### src/rtl/cp0_pkg.sv
// Shared CP0 definitions for the MIPS datapath and control.
// Holds register indices, operation codes, STATUS/CAUSE field positions and reset constants.
package cp0_pkg;

    typedef enum logic [1:0] {
        OP_NONE = 2'd0,
        OP_MTC0 = 2'd1,
        OP_ERET = 2'd2,
        OP_RSVD = 2'd3
    } cp0_op_e;

    localparam logic [4:0]  CPR_COUNT   = 5'd9;
    localparam logic [4:0]  CPR_COMPARE = 5'd11;
    localparam logic [4:0]  CPR_STATUS  = 5'd12;
    localparam logic [4:0]  CPR_CAUSE   = 5'd13;
    localparam logic [4:0]  CPR_EPC     = 5'd14;
    localparam logic [4:0]  CPR_EHBR    = 5'd15;

    localparam int          ST_IE       = 0;
    localparam int          ST_EXL      = 1;
    localparam int          ST_IM_LO    = 8;
    localparam int          CA_IP_LO    = 8;

    localparam logic [31:0] HANDLER_RST = 32'h0000_0008;
    localparam logic [31:0] COMPARE_RST = 32'hFFFF_FFFF;

    // Bit 0 of IM/IP is the external line, bit 1 the timer.
    function automatic logic [31:0] pack_status(input logic [1:0] im, input logic exl, input logic ie);
        return {22'd0, im, 6'd0, exl, ie};
    endfunction

    function automatic logic [31:0] pack_cause(input logic [1:0] ip);
        return {22'd0, ip, 8'd0};
    endfunction

endpackage

### src/rtl/cp0_if.sv
// ID-stage to CP0 bus: instruction operation, register access, interrupt line and PC redirect.
interface cp0_if;
    logic [1:0]  oper;
    logic        en;
    logic        ir_en;
    logic [4:0]  addr_cpr;
    logic [31:0] data_w_cpr;
    logic [31:0] data_r_cpr;
    logic [31:0] ret_addr;
    logic        ir_in;
    logic        jump_en;
    logic [31:0] jump_addr;

    modport master (
        output oper, en, ir_en, addr_cpr, data_w_cpr, ret_addr, ir_in,
        input  data_r_cpr, jump_en, jump_addr
    );

    modport slave (
        input  oper, en, ir_en, addr_cpr, data_w_cpr, ret_addr, ir_in,
        output data_r_cpr, jump_en, jump_addr
    );
endinterface

### src/rtl/cp0_timer.sv
// COUNT/COMPARE timer of CP0 with the timer pending bit (CAUSE.IP[9]).
// A COMPARE write clears the pending bit and beats a same-cycle match; a match beats acceptance.
module cp0_timer
    import cp0_pkg::*;
(
    input  logic        i_clk,
    input  logic        i_rst,
    input  logic        i_wr_count,
    input  logic        i_wr_compare,
    input  logic [31:0] i_wdata,
    input  logic        i_ack,
    output logic [31:0] o_count,
    output logic [31:0] o_compare,
    output logic        o_ip
);

    logic [31:0] r_count;
    logic [31:0] r_compare;
    logic        r_ip;
    logic        w_match;

    assign w_match   = (r_count == r_compare);
    assign o_count   = r_count;
    assign o_compare = r_compare;
    assign o_ip      = r_ip;

    // Free-running counter, compare register and timer request latch.
    always_ff @(posedge i_clk) begin
        if (i_rst) begin
            r_count   <= 32'd0;
            r_compare <= COMPARE_RST;
            r_ip      <= 1'b0;
        end else begin
            if (i_wr_count) begin
                r_count <= i_wdata;
            end else begin
                r_count <= r_count + 32'd1;
            end

            if (i_wr_compare) begin
                r_compare <= i_wdata;
            end else begin
                r_compare <= r_compare;
            end

            if (i_wr_compare) begin
                r_ip <= 1'b0;
            end else if (w_match) begin
                r_ip <= 1'b1;
            end else if (i_ack) begin
                r_ip <= 1'b0;
            end else begin
                r_ip <= r_ip;
            end
        end
    end

endmodule

### src/rtl/cp0.sv
// Coprocessor 0: exception state, interrupt latching and acceptance, MTC0/MFC0/ERET,
// and the forced-jump pair that redirects the fetch PC.
module cp0
    import cp0_pkg::*;
(
    input  logic  i_clk,
    input  logic  i_rst,
    cp0_if.slave  io_bus
);

    logic        r_ie;
    logic        r_exl;
    logic [1:0]  r_im;
    logic        r_ip_ext;
    logic [31:0] r_epc;
    logic [31:0] r_ehbr;
    logic        r_ir_prev;

    logic        w_mtc0;
    logic        w_eret;
    logic        w_wr_status;
    logic        w_wr_epc;
    logic        w_wr_ehbr;
    logic        w_wr_count;
    logic        w_wr_compare;
    logic        w_ip_tmr;
    logic [1:0]  w_ip;
    logic [1:0]  w_pend;
    logic        w_take;
    logic        w_take_ext;
    logic        w_take_tmr;
    logic        w_ir_rise;
    logic [31:0] w_count;
    logic [31:0] w_compare;
    logic [31:0] w_rdata;
    logic        w_jump_en;
    logic [31:0] w_jump_addr;

    assign w_mtc0       = io_bus.en & (io_bus.oper == OP_MTC0);
    assign w_eret       = io_bus.en & (io_bus.oper == OP_ERET);
    assign w_wr_status  = w_mtc0 & (io_bus.addr_cpr == CPR_STATUS);
    assign w_wr_epc     = w_mtc0 & (io_bus.addr_cpr == CPR_EPC);
    assign w_wr_ehbr    = w_mtc0 & (io_bus.addr_cpr == CPR_EHBR);
    assign w_wr_count   = w_mtc0 & (io_bus.addr_cpr == CPR_COUNT);
    assign w_wr_compare = w_mtc0 & (io_bus.addr_cpr == CPR_COMPARE);

    assign w_ip      = {w_ip_tmr, r_ip_ext};
    assign w_pend    = w_ip & r_im;
    assign w_ir_rise = io_bus.ir_in & ~r_ir_prev;

    // ERET masks entry; the external source wins when both are pending.
    assign w_take     = r_ie & ~r_exl & (|w_pend) & io_bus.ir_en & ~w_eret;
    assign w_take_ext = w_take & w_pend[0];
    assign w_take_tmr = w_take & ~w_pend[0];

    cp0_timer u_timer (
        .i_clk        (i_clk),
        .i_rst        (i_rst),
        .i_wr_count   (w_wr_count),
        .i_wr_compare (w_wr_compare),
        .i_wdata      (io_bus.data_w_cpr),
        .i_ack        (w_take_tmr),
        .o_count      (w_count),
        .o_compare    (w_compare),
        .o_ip         (w_ip_tmr)
    );

    // MFC0 read port.
    always_comb begin
        w_rdata = 32'd0;
        case (io_bus.addr_cpr)
            CPR_COUNT:   w_rdata = w_count;
            CPR_COMPARE: w_rdata = w_compare;
            CPR_STATUS:  w_rdata = pack_status(r_im, r_exl, r_ie);
            CPR_CAUSE:   w_rdata = pack_cause(w_ip);
            CPR_EPC:     w_rdata = r_epc;
            CPR_EHBR:    w_rdata = r_ehbr;
            default:     w_rdata = 32'd0;
        endcase
    end

    // PC redirect for ERET or interrupt entry.
    always_comb begin
        w_jump_en   = 1'b0;
        w_jump_addr = 32'd0;
        if (w_eret) begin
            w_jump_en   = 1'b1;
            w_jump_addr = r_epc;
        end else if (w_take) begin
            w_jump_en   = 1'b1;
            w_jump_addr = r_ehbr;
        end else begin
            w_jump_en   = 1'b0;
            w_jump_addr = 32'd0;
        end
    end

    assign io_bus.data_r_cpr = w_rdata;
    assign io_bus.jump_en    = w_jump_en;
    assign io_bus.jump_addr  = w_jump_addr;

    // STATUS: hardware updates on entry/return override a same-cycle MTC0 on EXL.
    always_ff @(posedge i_clk) begin
        if (i_rst) begin
            r_ie  <= 1'b0;
            r_exl <= 1'b0;
            r_im  <= 2'b00;
        end else begin
            if (w_take) begin
                r_exl <= 1'b1;
                r_ie  <= w_wr_status ? io_bus.data_w_cpr[ST_IE] : r_ie;
            end else if (w_eret) begin
                r_exl <= 1'b0;
                r_ie  <= 1'b1;
            end else if (w_wr_status) begin
                r_exl <= io_bus.data_w_cpr[ST_EXL];
                r_ie  <= io_bus.data_w_cpr[ST_IE];
            end else begin
                r_exl <= r_exl;
                r_ie  <= r_ie;
            end

            if (w_wr_status) begin
                r_im <= io_bus.data_w_cpr[ST_IM_LO +: 2];
            end else begin
                r_im <= r_im;
            end
        end
    end

    // EPC, handler base, external request latch and its edge-detector history.
    always_ff @(posedge i_clk) begin
        if (i_rst) begin
            r_epc     <= 32'd0;
            r_ehbr    <= HANDLER_RST;
            r_ip_ext  <= 1'b0;
            r_ir_prev <= 1'b0;
        end else begin
            if (w_take) begin
                r_epc <= io_bus.ret_addr;
            end else if (w_wr_epc) begin
                r_epc <= io_bus.data_w_cpr;
            end else begin
                r_epc <= r_epc;
            end

            if (w_wr_ehbr) begin
                r_ehbr <= io_bus.data_w_cpr;
            end else begin
                r_ehbr <= r_ehbr;
            end

            if (w_ir_rise) begin
                r_ip_ext <= 1'b1;
            end else if (w_take_ext) begin
                r_ip_ext <= 1'b0;
            end else begin
                r_ip_ext <= r_ip_ext;
            end

            r_ir_prev <= io_bus.ir_in;
        end
    end

endmodule
### src/flat_wrapper.sv
// flat-port wrapper written by rule: the top's interface ports become plain ports
module cp0_flat import cp0_pkg::*;
  (i_clk, i_rst, io_bus_oper, io_bus_en, io_bus_ir_en, io_bus_addr_cpr, io_bus_data_w_cpr, io_bus_ret_addr, io_bus_ir_in, io_bus_data_r_cpr, io_bus_jump_en, io_bus_jump_addr);
  cp0_if io_bus_i ();
  input  logic i_clk;
  input  logic i_rst;
  input wire logic [$bits(io_bus_i.oper)-1:0] io_bus_oper;
  input wire logic [$bits(io_bus_i.en)-1:0] io_bus_en;
  input wire logic [$bits(io_bus_i.ir_en)-1:0] io_bus_ir_en;
  input wire logic [$bits(io_bus_i.addr_cpr)-1:0] io_bus_addr_cpr;
  input wire logic [$bits(io_bus_i.data_w_cpr)-1:0] io_bus_data_w_cpr;
  input wire logic [$bits(io_bus_i.ret_addr)-1:0] io_bus_ret_addr;
  input wire logic [$bits(io_bus_i.ir_in)-1:0] io_bus_ir_in;
  output wire logic [$bits(io_bus_i.data_r_cpr)-1:0] io_bus_data_r_cpr;
  output wire logic [$bits(io_bus_i.jump_en)-1:0] io_bus_jump_en;
  output wire logic [$bits(io_bus_i.jump_addr)-1:0] io_bus_jump_addr;
  assign io_bus_i.oper = io_bus_oper;
  assign io_bus_i.en = io_bus_en;
  assign io_bus_i.ir_en = io_bus_ir_en;
  assign io_bus_i.addr_cpr = io_bus_addr_cpr;
  assign io_bus_i.data_w_cpr = io_bus_data_w_cpr;
  assign io_bus_i.ret_addr = io_bus_ret_addr;
  assign io_bus_i.ir_in = io_bus_ir_in;
  assign io_bus_data_r_cpr = io_bus_i.data_r_cpr;
  assign io_bus_jump_en = io_bus_i.jump_en;
  assign io_bus_jump_addr = io_bus_i.jump_addr;
  cp0 u_core (.i_clk(i_clk), .i_rst(i_rst), .io_bus(io_bus_i));
endmodule
### config.mk
export PLATFORM = ihp-sg13g2
export DESIGN_NAME = cp0_flat
export DESIGN_NICKNAME = d
export VERILOG_FILES = /design/src/rtl/cp0_pkg.sv /design/src/rtl/cp0_if.sv /design/src/rtl/cp0_timer.sv /design/src/rtl/cp0.sv /design/src/flat_wrapper.sv
export SDC_FILE = /design/constraint.sdc
export NUM_CORES = 1
export LEC_CHECK = 0
export ABC_AREA = 0
export BUFFER_PORTS_ARGS = -buffer_cell sg13g2_buf_1
export CORE_ASPECT_RATIO = 1.75
export CORE_MARGIN = 20
export CORE_UTILIZATION = 52
export DETAILED_ROUTE_END_ITERATION = 8
export MAX_ROUTING_LAYER = Metal4
export PLACE_DENSITY = 0.78
export SLEW_MARGIN = 20
export SYNTH_ARGS = -nofsm -noshare
export SYNTH_HDL_FRONTEND = slang
export SYNTH_SLANG_ARGS = --single-unit
### constraint.sdc
create_clock -name i_clk -period 1.4 [get_ports i_clk]
set_input_delay 0.28 -clock i_clk [delete_from_list [all_inputs] [get_ports i_clk]]
set_output_delay 0.28 -clock i_clk [all_outputs]
set_load 0.03 [all_outputs]
Word-level counts from Yosys, hierarchy flattened
Index checks and enable logic that the tools add are counted.
{"block": "classes", "addsub": 1, "n_eq_ne": 9, "n_mux": 18, "bitwise_logic": 19, "n_reduce_logical": 6}
{"cell": "32-bit one-hot mux with 6 select lines", "count": 1}
{"cell": "32-bit two-way mux", "count": 5}
{"cell": "32-bit by 1-bit adder with 32-bit output, second input constant", "count": 1}
{"cell": "32-bit == test", "count": 1}
{"cell": "5-bit by 4-bit == test with 1-bit output, second input constant", "count": 6}
{"cell": "1-bit bitwise AND", "count": 14}
{"cell": "1-bit two-way mux", "count": 12}
{"cell": "2-bit nonzero test", "count": 3}
{"cell": "1-bit NOT", "count": 4}
{"cell": "2-bit OR reduction", "count": 2}
{"cell": "3-bit nonzero test", "count": 1}
{"cell": "2-bit bitwise AND", "count": 1}
{"cell": "2-bit by 1-bit == test with 1-bit output, second input constant", "count": 1}
{"cell": "2-bit == test, second input constant", "count": 1}
{"block": "totals", "register_bits": 135, "in_bits": 76, "out_inout_bits": 65, "word_cells": 63}

Logic depth before layout (Yosys ltp)
{"block": "depth", "depth_word": 8, "ltp_mapped": 9}

Hierarchy
A second synthesis with hierarchy kept.
{"block": "hier_totals", "cells_unflattened": 1038, "hier_area_um2": 15331.0}
{"module": "cp0", "instances": 1, "cells_per_inst": 634, "area_each_um2": 8837.3, "seq_area_each_um2": 3429.2}
{"module": "cp0_timer", "instances": 1, "cells_per_inst": 404, "area_each_um2": 6493.7, "seq_area_each_um2": 3184.3}

Worst setup path after synthesis
No wires, ideal clock.
{"block": "synth_path", "path_kind": "input -> output", "start": "input port io_bus_oper[1]", "end": "output port io_bus_jump_addr[10]", "t_arrival_ps": 1163, "path_slack_ps": -43, "path_stages": 8, "path_buffers": 4, "path_cell_list": "nor2b_1 a221oi_1 buf_2 buf_4 buf_2 buf_2 a22oi_1 inv_1"}
{"block": "synth_between", "elab_chain_len": 6}
{"element": "start: declaration", "line_no": "flat_wrapper.sv:7", "text": "input wire logic [$bits(io_bus_i.oper)-1:0] io_bus_oper;"}
{"element": "2-bit == test (*)", "line_no": "cp0.sv:40", "text": "assign w_eret = io_bus.en & (io_bus.oper == OP_ERET);"}
{"element": "1-bit bitwise AND (*)", "line_no": "cp0.sv:40"}
{"element": "1-bit NOT", "line_no": "cp0.sv:52", "text": "assign w_take = r_ie & ~r_exl & (|w_pend) & io_bus.ir_en & ~w_eret;"}
{"element": "1-bit bitwise AND", "line_no": "cp0.sv:52"}
{"element": "32-bit two-way mux", "line_no": "cp0.sv:89", "text": "end else if (w_take) begin"}
{"element": "32-bit two-way mux (*)", "line_no": "cp0.sv:86", "text": "if (w_eret) begin"}
{"element": "end: declaration", "line_no": "flat_wrapper.sv:16", "text": "output wire logic [$bits(io_bus_i.jump_addr)-1:0] io_bus_jump_addr;"}
Mark *: on every way between the ends. The rest lies on a longest branch, timed or not.

Worst setup path after layout
{"block": "layout_path", "start": "register u_core.u_timer.r_ip, in the netlist u_core.u_timer.o_ip", "end": "output port io_bus_jump_addr[31]"}
{"block": "layout_between", "elab_chain_len": 7}
{"element": "start: declaration", "line_no": "cp0_timer.sv:19", "text": "logic r_ip;"}
{"element": "start signal: assignment", "line_no": "cp0_timer.sv:53", "text": "r_ip <= r_ip;"}
{"element": "2-bit bitwise AND", "line_no": "cp0.sv:48", "text": "assign w_pend = w_ip & r_im;"}
{"element": "2-bit OR reduction", "line_no": "cp0.sv:52"}
{"element": "1-bit bitwise AND (3 in series)", "line_no": "cp0.sv:52"}
{"element": "32-bit two-way mux", "line_no": "cp0.sv:89"}
{"element": "32-bit two-way mux", "line_no": "cp0.sv:86"}
Every way passes these cells.

==> results.toml <==
[cells_and_area]
fillers = 1174
drive_above_1_share = 0.198
mostFrequentLayoutCells = "194 x buf_1, 170 x nand2_1, 135 x tiehi, 129 x dfrbpq_1, 105 x buf_8"
area_delta_synth_final_pct = 43.5
n_antenna_cell = 0
nets = 1529
final_core_util = 0.761
final_common_cell = "buf_1"

[global_routing]
antenna_found_initial = 0
grt_pass1_wl_um = 60100
grt-ovfl-total = 0
grtUsageTotal = 0.166
grt_pass1_vias = 8507
grt_max_degree = 17

[routing]
detail_route.first_pass.iterations = 4
num_vias = 8670
wl_per_cell_um = 26.8
routed_wirelength_um = 39100
ant_nets = 0
routed_via_density = 5.95
drt_iter0_markers = 606
drc = 0

[synth]
synthCells = 995
yosysSeqAreaShare = 0.447
synthTopCellsByArea = "dfrbpq_1 45%, nand2_1 8.6%, a22oi_1 5.1%"
syn_area_um2 = 14800
ys_ff_latch = 135
synth_top_area_share = 0.447
yosysWarningCount = 1
synth_top_area_cell = "dfrbpq_1"
avgSynthCellArea_um2 = 14.9
synth.distinct_cells = 34

[floorplan]
num_rows = 58
die_y_um = 263
coreArea_um2 = 27900
tapCellCount = 0
die_w_um = 167
die-area_um2 = 44100
ios = 141
start_util = 0.530

[clock_network]
numCtsBuffers = 49
cts.sinks = 135
clock-root-buffer = "buf_8"
htree_levels = 5
cts_buffer_depth = 3
clkTransAtPathRegs_ns = 0.03
cts_hold_buf = 0
clock_latency_ns = 0.37
tritoncts = "done"

[placement]
dpl.hpwl_um = 28800
place.gp.congestion = 0.684
portBuffers = 140

[sta]
max_slew.worst_pin.slew_ns = 0.225
period_share = 1.18
skew_ns = 0.00999
drv_slew = 0
rsz0062_at_grt = "yes"
fmax_mhz = 603
drv_fanout = 1
hold_viol = 0
layout_setup_ws_ns = -0.259
finalSetupViolCount = 64
slew_headroom = 0.910
min_period_ns = 1.66

[power_and_ir_drop]
peakVddDrop_v = 0.0214
total_power_mw = 10.4
powerDensity_nw_per_um2 = 492
p_leak_nw = 613

[flow_run]
maxCapViolCount = 0

[critical_path]
critical_path_class = "register to output pin"
path_buf_inv = 5
worstSetupEndpointType = "output pin"
cp.arrival_ns = 1.38
crit_family = "buffers and inverters"
slowest_stage = "dfrbpq_2"
start_kind = "register"
crit_chain = "nand2_2 -> a221oi_1 -> buf_4 -> buf_16 -> buf_1 -> a22oi_1 -> inv_2 -> buf_8"
max_stage_delay_ns = 0.21
cp_max_fo = 7
required_ns = 1.12

[status]
outcome = "finished with violations"
violations = "max-fanout violations, negative setup slack"

[min_path]
hold_path_class = "primary input to register"
## registers in the layout, indices dropped and copies added (netlist names)
| register | count |
|---|---|
| u_core.r_exl | 1 |
| u_core.u_timer.o_compare | 32 |
| u_core.r_ie | 1 |
| u_core.r_ehbr | 32 |
| u_core.u_timer.o_count | 32 |
| u_core.r_ip_ext | 1 |
| u_core.r_ir_prev | 1 |
| u_core.r_epc | 32 |
| u_core.r_im | 2 |
| u_core.u_timer.o_ip | 1 |
## report_power, final
part / internal (mW) / total, mW / switching, mW
Sequential: 5.12 / 5.13 / 0.0107
Clock: 3.40 / 4.87 / 1.47
Combinational: 0.166 / 0.435 / 0.269
## stage by stage
stage,hold WS [ns],cells,setup TNS (ns),cell area (um^2),worst slack (ns)
detailed placement,0.304,1363,-15.67,18200,-0.187
finish,0.0919,1458,-9.93,21200,-0.259
global route,0.0647,1458,-16.74,21200,-0.392
floorplan,0.288,1129,0,15800,0.0179
CTS,0.0667,1443,-9.82,20900,-0.254
global placement,0.298,1363,-8.87,18200,-0.122
## what timing repair did
action                                  4_1_cts  5_1_grt
gates resized for setup                     161       36
endpoints found under the setup margin       76      100
pin swaps                                    85       37
setup buffers                                27       19
## cells by family after synthesis
| kind of cell | synth area share |
|---|---|
| AO/OA/AOI/OAI | 0.106 |
| XOR/XNOR | 0.0618 |
| buffers and inverters | 0.0769 |
| flip-flops | 0.447 |
| multiplexers | 0.0429 |
| other | 0.000491 |
| AND/OR/NAND/NOR | 0.265 |
## final timing paths
path / cells after the start / to / from / slack (ns)
setup / recovery: 8 / io_bus_jump_addr[31] / u_core.u_timer.o_ip / -0.26
hold / removal: 2 / u_core.r_ir_prev / io_bus_ir_in / 0.09
setup reg to reg: 8 / u_core.r_epc[25] / u_core.u_timer.o_ip / 0.03
hold reg to reg: 2 / u_core.r_ehbr[14] / u_core.r_ehbr[14] / 0.31
## per-layer routing
| metal | GRT usage | vias to the layer above | wire [um] |
|---|---|---|---|
| Metal1 | - | 4266 | - |
| Metal2 | 0.338 | 4003 | 21700 |
| Metal3 | 0.157 | 401 | 14700 |
| Metal4 | 0.00652 | 0 | 2690 |
| Metal5 | - | - | 0 |
## synthesized netlist by cell type
master / n
and4_1: 1
dlygate4sd2_1: 1
a21oi_2: 2
buf_8: 2
nor2b_1: 3
or2_1: 2
nor3_2: 2
and2_1: 6
nand3b_1: 4
a221oi_1: 2
a22oi_1: 70
o21ai_1: 24
a21o_1: 1
xnor2_1: 45
nor3_1: 48
a21oi_1: 57
xor2_1: 18
nand2_1: 175
or4_1: 1
nand4_1: 19
nor4_2: 3
buf_4: 13
buf_1: 55
and3_1: 2
nor2_1: 86
buf_16: 1
inv_1: 38
tiehi: 1
nand3_1: 76
nand2b_1: 34
mux2_1: 35
nor4_1: 7
buf_2: 26
dfrbpq_1: 135
## final cells by class
class	instances	area, um^2	share of cell area
clock buffer	49	1500	0.0709
clock inverter	7	38.1	0.00180
inverter	38	265	0.0125
multi-input combinational	723	7150	0.337
sequential	135	6620	0.312
tie	135	980	0.0462
timing repair buffer	371	4660	0.220
Note: power is estimated with default switching activity, not from simulation.
